[src/rtl/tetris_game_sequencer.sv]
// Command sequencer for the tetris field engine: turns key edges and the game tick
// into one-at-a-time field commands, and keeps the score and the game-over flag.
module tetris_game_sequencer #(
  parameter int GRAVITY_DIV = 10,
  parameter int FAST_DIV    = 1
) (
  input  logic        clock,
  input  logic        resetn,
  input  logic        tick,
  input  logic        key_left,
  input  logic        key_right,
  input  logic        key_rotate,
  input  logic        key_speed,
  input  logic [2:0]  rand_in,
  output logic        cmd_valid,
  output logic [2:0]  cmd_op,
  output logic [2:0]  piece_sel,
  input  logic        cmd_ready,
  input  logic        resp_valid,
  input  logic        resp_blocked,
  input  logic        resp_topout,
  input  logic [2:0]  resp_lines,
  output logic [31:0] score,
  output logic        game_over,
  output logic        busy
);

  localparam int MAX_DIV = (GRAVITY_DIV > FAST_DIV) ? GRAVITY_DIV : FAST_DIV;
  localparam int CW      = (MAX_DIV > 2) ? $clog2(MAX_DIV) : 1;
  localparam logic [CW-1:0] GRAV_RELOAD = CW'(GRAVITY_DIV - 1);
  localparam logic [CW-1:0] FAST_RELOAD = CW'(FAST_DIV - 1);

  localparam logic [2:0] OP_NOP    = 3'd0;
  localparam logic [2:0] OP_SPAWN  = 3'd1;
  localparam logic [2:0] OP_LEFT   = 3'd2;
  localparam logic [2:0] OP_RIGHT  = 3'd3;
  localparam logic [2:0] OP_ROTATE = 3'd4;
  localparam logic [2:0] OP_DOWN   = 3'd5;
  localparam logic [2:0] OP_CLEAR  = 3'd6;

  typedef enum logic [2:0] {
    ST_SPAWN = 3'd0,
    ST_ISSUE = 3'd1,
    ST_WAIT  = 3'd2,
    ST_IDLE  = 3'd3,
    ST_CLEAR = 3'd4,
    ST_OVER  = 3'd5
  } state_t;

  state_t        state_r;
  logic          cmd_valid_r;
  logic [2:0]    cmd_op_r;
  logic [2:0]    piece_r;
  logic [31:0]   score_r;
  logic          game_over_r;
  logic          busy_r;

  logic          left_prev_r, right_prev_r, rot_prev_r;
  logic          left_pend_r, right_pend_r, rot_pend_r, grav_pend_r;
  logic [CW-1:0] grav_cnt_r;

  logic          left_edge_s, right_edge_s, rot_edge_s, grav_fire_s;
  logic          load_valid_s, load_left_s, load_right_s, load_rot_s, load_down_s;
  logic [2:0]    load_op_s;
  logic [32:0]   score_sum_s;

  function automatic logic [31:0] line_points(input logic [2:0] lines);
    case (lines)
      3'd0:    return 32'd0;
      3'd1:    return 32'd1;
      3'd2:    return 32'd3;
      3'd3:    return 32'd5;
      default: return 32'd8;
    endcase
  endfunction

  function automatic logic [2:0] map_piece(input logic [2:0] r);
    if (r > 3'd4) return r - 3'd5;
    else          return r;
  endfunction

  // Edge detection, pending-op selection by priority and saturating score sum.
  always_comb begin
    left_edge_s  = key_left   & ~left_prev_r;
    right_edge_s = key_right  & ~right_prev_r;
    rot_edge_s   = key_rotate & ~rot_prev_r;
    grav_fire_s  = tick & (grav_cnt_r == {CW{1'b0}}) & (state_r != ST_OVER);
    load_valid_s = 1'b0;
    load_left_s  = 1'b0;
    load_right_s = 1'b0;
    load_rot_s   = 1'b0;
    load_down_s  = 1'b0;
    load_op_s    = OP_NOP;
    if (state_r == ST_IDLE) begin
      if (rot_pend_r) begin
        load_rot_s = 1'b1;
        load_op_s  = OP_ROTATE;
      end else if (left_pend_r) begin
        load_left_s = 1'b1;
        load_op_s   = OP_LEFT;
      end else if (right_pend_r) begin
        load_right_s = 1'b1;
        load_op_s    = OP_RIGHT;
      end else if (grav_pend_r) begin
        load_down_s = 1'b1;
        load_op_s   = OP_DOWN;
      end else begin
        load_op_s = OP_NOP;
      end
      load_valid_s = rot_pend_r | left_pend_r | right_pend_r | grav_pend_r;
    end else begin
      load_valid_s = 1'b0;
    end
    score_sum_s = {1'b0, score_r} + {1'b0, line_points(resp_lines)};
  end

  // Key edge registers, sticky pending flags and the gravity divider.
  always_ff @(posedge clock or negedge resetn) begin
    if (!resetn) begin
      left_prev_r  <= 1'b0;
      right_prev_r <= 1'b0;
      rot_prev_r   <= 1'b0;
      left_pend_r  <= 1'b0;
      right_pend_r <= 1'b0;
      rot_pend_r   <= 1'b0;
      grav_pend_r  <= 1'b0;
      grav_cnt_r   <= GRAV_RELOAD;
    end else begin
      left_prev_r  <= key_left;
      right_prev_r <= key_right;
      rot_prev_r   <= key_rotate;
      if (state_r == ST_OVER) begin
        left_pend_r  <= 1'b0;
        right_pend_r <= 1'b0;
        rot_pend_r   <= 1'b0;
        grav_pend_r  <= 1'b0;
      end else begin
        // A new edge wins over the clear of the same flag.
        left_pend_r  <= left_edge_s  | (left_pend_r  & ~load_left_s);
        right_pend_r <= right_edge_s | (right_pend_r & ~load_right_s);
        rot_pend_r   <= rot_edge_s   | (rot_pend_r   & ~load_rot_s);
        grav_pend_r  <= grav_fire_s  | (grav_pend_r  & ~load_down_s);
        if (tick) begin
          if (grav_cnt_r == {CW{1'b0}}) grav_cnt_r <= key_speed ? FAST_RELOAD : GRAV_RELOAD;
          else                          grav_cnt_r <= grav_cnt_r - CW'(1);
        end
      end
    end
  end

  // Main sequencer FSM with registered command, score and status outputs.
  always_ff @(posedge clock or negedge resetn) begin
    if (!resetn) begin
      state_r     <= ST_SPAWN;
      cmd_valid_r <= 1'b0;
      cmd_op_r    <= OP_NOP;
      piece_r     <= 3'd0;
      score_r     <= 32'd0;
      game_over_r <= 1'b0;
      busy_r      <= 1'b0;
    end else begin
      case (state_r)
        ST_SPAWN: begin
          busy_r <= 1'b1;
          if (!cmd_valid_r) begin
            piece_r     <= map_piece(rand_in);
            cmd_op_r    <= OP_SPAWN;
            cmd_valid_r <= 1'b1;
          end else if (cmd_ready) begin
            cmd_valid_r <= 1'b0;
            state_r     <= ST_WAIT;
          end
        end
        ST_ISSUE, ST_CLEAR: begin
          if (cmd_ready) begin
            cmd_valid_r <= 1'b0;
            state_r     <= ST_WAIT;
          end
        end
        ST_WAIT: begin
          if (resp_valid) begin
            case (cmd_op_r)
              OP_SPAWN: begin
                if (resp_topout) begin
                  state_r     <= ST_OVER;
                  game_over_r <= 1'b1;
                end else begin
                  state_r <= ST_IDLE;
                  busy_r  <= 1'b0;
                end
              end
              OP_DOWN: begin
                if (resp_blocked) begin
                  state_r     <= ST_CLEAR;
                  cmd_op_r    <= OP_CLEAR;
                  cmd_valid_r <= 1'b1;
                end else begin
                  state_r <= ST_IDLE;
                  busy_r  <= 1'b0;
                end
              end
              OP_CLEAR: begin
                score_r <= score_sum_s[32] ? 32'hFFFF_FFFF : score_sum_s[31:0];
                state_r <= ST_SPAWN;
              end
              default: begin
                state_r <= ST_IDLE;
                busy_r  <= 1'b0;
              end
            endcase
          end
        end
        ST_IDLE: begin
          if (load_valid_s) begin
            cmd_op_r    <= load_op_s;
            cmd_valid_r <= 1'b1;
            busy_r      <= 1'b1;
            state_r     <= ST_ISSUE;
          end
        end
        ST_OVER: begin
          cmd_valid_r <= 1'b0;
          game_over_r <= 1'b1;
          busy_r      <= 1'b1;
        end
        default: begin
          cmd_valid_r <= 1'b0;
          state_r     <= ST_SPAWN;
        end
      endcase
    end
  end

  assign cmd_valid = cmd_valid_r;
  assign cmd_op    = cmd_op_r;
  assign piece_sel = piece_r;
  assign score     = score_r;
  assign game_over = game_over_r;
  assign busy      = busy_r;

endmodule

[config.mk]
export PLATFORM = asap7
export DESIGN_NAME = tetris_game_sequencer
export DESIGN_NICKNAME = d
export VERILOG_FILES = /design/src/rtl/tetris_game_sequencer.sv
export SDC_FILE = /design/constraint.sdc
export NUM_CORES = 1
export LEC_CHECK = 0
export BUFFER_PORTS_ARGS = -buffer_cell BUFx4_ASAP7_75t_R
export CAP_MARGIN = 20
export CORE_MARGIN = 1
export CORE_UTILIZATION = 33
export CORNER = TC
export CTS_CLUSTER_SIZE = 24
export DETAILED_ROUTE_END_ITERATION = 10
export GPL_TIMING_DRIVEN = 0
export PLACE_DENSITY = 0.64
export SLEW_MARGIN = 25
export SYNTH_ARGS = -nofsm -noshare
export SYNTH_HDL_FRONTEND = slang
export SYNTH_SLANG_ARGS = --single-unit
[constraint.sdc]
# times in ps, capacitances in fF
create_clock -name clock -period 440 [get_ports clock]
set_clock_uncertainty 15 [all_clocks]
set_input_delay 88 -clock clock [delete_from_list [all_inputs] [get_ports clock]]
set_output_delay 88 -clock clock [all_outputs]
set_load 1 [all_outputs]
[Word-level counts from Yosys, hierarchy flattened]
Cells that the tools add are included.
Cells by class
  add/sub/neg operators: 3
  $lt $le $gt $ge: 1
  eq/ne operators: 24
  mux-type cells: 59
  bitwise operators: 25
  reduce and logical (&&, ||, !) cells: 16
Operators by type and width (count)
  $mux W3: 16
  $add A32 B32 Y33: 1
  $mux W1: 32
  $mux W32: 1
  $ne A2 B2 Y1 const B: 9
  $pmux W3 S3: 2
  $pmux W4 S4: 1
  $pmux W3 S5: 1
  $eq A3 B2 Y1 const B: 4
  $eq A3 B3 Y1 const B: 4
  $reduce_and A6 Y1: 2
  $and A1 B1 Y1: 9
  $eq A3 B1 Y1 const B: 3
  $ne A3 B3 Y1 const B: 3
  $not A1 Y1: 9
  $mux W4: 2
  $reduce_and A4 Y1: 2
  $or A1 B1 Y1: 7
  $logic_not A3 Y1: 2
  $pmux W1 S3: 2
  $reduce_bool A3 Y1: 2
  $reduce_and A5 Y1: 1
  $logic_not A4 Y1: 1
  $pmux W1 S4: 1
  other kinds (9): 11
Word-level totals
  register bits after elaboration: 55
  output and inout port bits: 41
  word-level logic and storage cells: 143

[Longest topological paths before layout]
  depth after elaboration: 9
  gate-level depth with buffers: 10
  mapped depth without buffers: 9

[Least setup slack after synthesis]
Ideal clock, no wire load.
  path kind: input-to-reg
  from: input resp_lines[2]
  to: register score_r[10] (netlist: score[10])
  library setup time: 18.7 ps
  arrival time: 388.1 ps
  required time: 406.3 ps
  slack: 18.2 ps
  stages on the path: 10
  cells stage by stage: INVx1 OA211x2 FAx1 OA21x2 AO211x2 AO21x1 BUFx2 OR4x1 XNOR2x2 OR2x2
On the way
  word-level cells in the longest chain between the ends: 4
RTL lines
  start, declared: line 22  | input logic [2:0] resp_lines,
  $eq A3 B2 Y1 (tied with other cells): line 68  | case (lines)
  $pmux W4 S4 (*): line 68
  $add A32 B32 Y33 (*): line 114  | score_sum_s = {1'b0, score_r} + {1'b0, line_points(resp_lines)};
  $mux W32 (*): line 203  | score_r <= score_sum_s[32] ? 32'hFFFF_FFFF : score_sum_s[31:0];
  end signal, assigned: line 203
  end, declared: line 54  | logic [31:0] score_r;
Every way passes the cells marked *; elsewhere a longest branch is shown, timed or not.
A chain may end at the register's enable or synchronous reset.

[Worst setup path in the final report]
  from: register score_r[0] (netlist: score[0])
  to: register score_r[26] (netlist: score[26])
On the way
  word-level cells in the longest chain between the ends: 2
RTL lines (line)
  $add A32 B32 Y33: 114
  $mux W32: 203
Every way passes these cells.

==> results.txt <==
----------------------------------------------------
[Outcome]
  Run status ... complete, no violations

[Global route]
  Total global routing track utilization ... 0.0619
  First-pass GRT wire length ... ~1.7 mm
  Gr ovfl total ... 0
  Vias in the first global route ... between 3000 and 4000
  Maximum number of pins on one net before global-route repair ... 56

[Cells and area]
  Total Nets Final ... 503
  Final cell utilization of the core ... 0.414
  Layout filler cell count ... 771
  Synth-to-layout area growth ... 23.8%
  Antenna diode count ... 0
  Non-filler cells in the finished layout ... 576
  Fraction of final layout cells with drive strength greater than 1 ... 0.307

[Critical path]
  Worst-path maximum fanout ... 10
  Crit path max-delay family ... simple AND/OR/NAND/NOR gates
  Critical Path Source Type ... flop
  Total buffers and inverters traversed by the critical path ... 2
  Slowest cell on the critical path ... DFFASRHQNx1_ASAP7_75t_R
  Type of element capturing the critical path ... flop
  Largest stage delay on the critical path ... 78 ps
  Arr. time, crit path ... between 400 and 500 ps
  Chain of cells forming the critical path ... INVx1 -> OA211x2 -> FAx1 -> MAJx2 -> OA22x2 -> OR3x1 -> BUFx2 -> NOR3x1 -> OR2x2
  Crit Path Class ... flop to flop
  Data required time at the worst endpoint ... between 400 and 500 ps

[Pwr]
  Static leakage power ... about 0.043 uW
  Max IR drop VDD ... between 0.002 and 0.003 V
  Total design power ... between 600 and 700 uW
  PD cells ... 10000 nW/um2

[Timing]
  Max_slew headroom ... 0.519
  Count of final setup violators ... 0
  Final worst path period share ... 0.959
  Setup slack after layout ... approximately 18 ps
  Transition time at the pin with the least slew margin ... between 150 and 200 ps
  Number of slew-limit violations in the final report ... 0
  Achievable clock frequency ... about 2.4 GHz
  Smallest hold slack ... roughly 12 ps
  Tmin final ... around 420 ps
  Final Hold Vio Count ... 0
  RSZ-0062 raised after global routing ... no

[Clock network]
  CTS Buf Count ... 5
  Cell at the root of the clock tree ... BUFx4_ASAP7_75t_R
  Number of H-tree branching levels ... 2
  # clock sinks ... 55
  Latest clock arrival within the worst-skew pair ... 63 ps
  TritonCTS clock tree ... built
  Clock-pin slew reported for the worst setup and hold paths after clock tree synthesis ... 36 ps
  Clock buffer depth ... 2

[Drt]
  WL M2 ... ~420 um
  Number of vias in the routed layout ... about 3800
  First-pass DRT Iterations ... 4
  M3 wire len ... 486 um
  Top layer reached by signal wires ... M5
  DRC violation count after routing ... 0
  1st-iter DRT viols ... slightly below 60
  Post-route ant nets ... 0
  Post-detailed-route via-to-cell ratio ... 6.57
  Wire length on M4 ... between 90 and 100 um
  Wire length per cell ... about 1.8 um
  Routed Wire Length ... around 1.0 mm

[Logic synthesis]
  Synth warnings ... 1
  Count of mapped cells out of synthesis ... 367
  Number of register bits inferred by synthesis ... 55
  Cell variety after synth ... 37
  Area contributors post-synth ... DFFASRHQNx1_ASAP7_75t_R, INVx1_ASAP7_75t_R, OR4x1_ASAP7_75t_R
  Flip-flop cell with the highest count after synthesis ... DFFASRHQNx1_ASAP7_75t_R
  Sequential-to-total area share from yosys stat ... 0.418
  Cell area after synthesis ... approximately 50 um2
  Fraction of post-synthesis cell area in the top cell type by area ... 0.418
  Synth Area per Inst ... 0.136 um2
  Fraction of synthesis flops using an asynchronous set or reset pin ... 1.00
  Yosys top cell by area ... DFFASRHQNx1_ASAP7_75t_R

[Floorplanning]
  # IOs ... 58
  Total number of placement rows ... 45
  Starting Density ... 0.335
  Area of the core ... around 150 um2
  DIE HEIGHT ... around 14 um
  Die X ... roughly 14 um
  Die footprint ... approximately 200 um2

[Hold path]
  Hold WC Path Type ... input pin to flop

[Job]
  Max-capacitance violation count ... 0

[Placed design]
  Count of input and output buffers ... 56
  Cell total after placement ... between 500 and 600
  Setup Slack @ Placement ... -40.8 ps
  Final HPWL DP ... about 790 um
  Placer Congestion ... about 0.56

----------------------------------------------------
logic make-up (layout without fill, tap and decap cells):
group | count (synthesis) | count (layout) | share of synthesized area
AND/OR/NAND/NOR | 145 | 145 | 0.280
flip-flops | 55 | 55 | 0.418
AO/OA/AOI/OAI | 75 | 75 | 0.168
adder cells (fa/ha/maj) | 2 | 2 | 0.00672
XOR/XNOR | 17 | 17 | 0.0558
other | 1 | 55 | 0.000877
buffers and inverters | 72 | 137 | 0.0710
per-layer routing:
layer,global-route usage,up-vias
M2,0.148,2102
M3,0.119,205
M5,0.0183,0
M1,-,1443
M6,0,0
M7,0,-
M4,0.0161,36
flip-flops by register name (all words and copies together), names as in the netlist, 3 cells and up:
| name | count |
|---|---|
| state_r | 3 |
| grav_cnt_r | 4 |
| score | 32 |
| piece_sel | 3 |
| cmd_op | 3 |
layout by cell type (no fill, tap or decap), types with 4 or more instances in the layout:
cell type	n
INVx1_ASAP7_75t_R	60
XNOR2x1_ASAP7_75t_R	4
AO21x1_ASAP7_75t_R	22
AND3x1_ASAP7_75t_R	6
NOR2x1_ASAP7_75t_R	14
BUFx4_ASAP7_75t_R	61
AND2x2_ASAP7_75t_R	11
DFFASRHQNx1_ASAP7_75t_R	55
AO32x1_ASAP7_75t_R	7
OR2x2_ASAP7_75t_R	25
TIEHIx1_ASAP7_75t_R	55
OR3x1_ASAP7_75t_R	24
OA21x2_ASAP7_75t_R	11
BUFx2_ASAP7_75t_R	7
OR5x1_ASAP7_75t_R	11
NOR3x1_ASAP7_75t_R	4
NAND2x1_ASAP7_75t_R	15
BUFx3_ASAP7_75t_R	5
OA211x2_ASAP7_75t_R	5
OAI21x1_ASAP7_75t_R	14
AOI21x1_ASAP7_75t_R	6
AND4x1_ASAP7_75t_R	5
OR4x1_ASAP7_75t_R	23
XNOR2x2_ASAP7_75t_R	13
per-stage QoR:
step | TNS, ps | cell area (um2)
6_report | 0 | 61.7
5_1_grt | 0 | 61.7
4_1_cts | 0 | 61.6
3_5_place_dp | -1015 | 60.6
3_3_place_gp | -844 | 60.6
2_1_floorplan | 0 | 52.2
layout make-up:
| cell class | count | area (um2) | area share |
|---|---|---|---|
| Buffer | 11 | 0.860 | 0.0139 |
| Sequential cell | 55 | 20.8 | 0.338 |
| Tap cell | 90 | 2.62 | 0.0425 |
| Multi-Input combinational cell | 239 | 25.4 | 0.412 |
| Tie cell | 55 | 2.41 | 0.0390 |
| Inverter | 61 | 2.68 | 0.0435 |
| Clock buffer | 5 | 0.510 | 0.00827 |
| Clock inverter | 3 | 0.554 | 0.00897 |
| Timing Repair Buffer | 57 | 5.80 | 0.0940 |
power breakdown:
group	internal (uW)	switching [uW]	total (uW)	leakage, uW
Sequential	187	42.4	230	0.0100
Combinational	160	150	309	0.0317
Clock	26.0	55.4	81.4	0.00103
Total	373	247	620	0.0428
repair_timing:
| item | CTS | global route |
|---|---|---|
| hold buffers | 0 | 0 |
| gates resized for setup | 0 | 0 |
| setup buffers | 0 | 1 |
| setup endpoints to repair | 0 | 1 |
| hold endpoints to repair | 0 | 0 |
synthesized netlist by cell type (all sizes together) (2+ instances only):
library cell and instances:
AND3 6, XNOR2 17, AND2 11, OR2 25, OR5 11, NAND2 16
NOR3 4, AOI21 6, OA21 11, AO32 7, AND5 3, DFFASRHQN 55
AO21 22, AND4 5, AOI22 3, OAI21 14, NOR2 14, BUF 11
AOI211 2, OR3 26, OA211 5, INV 61, OR4 23
path summary, 6_finish.rpt:
kind / start / to / slack, ps / depth (start not counted)
worst min register to register: game_over / game_over / 39 / 1
worst max-delay path: score[0] / score[26] / 18 / 9
max in group asynchronous: resetn / grav_cnt_r[3] / 302 / 1
worst max register to register: score[0] / score[26] / 18 / 9
min in group asynchronous: resetn / piece_sel[2] / 24 / 1
worst min-delay path: key_right / right_prev_r / 12 / 1
worst reg2reg max path: cells and delay by family, from the launching register on:
kind	cells	stage delay, ps
flops	1	78
compound gates	2	69
simple gates	3	98
buf+inv	2	55
fa+ha+maj	2	92
Note: power is estimated with default switching activity, not from simulation.
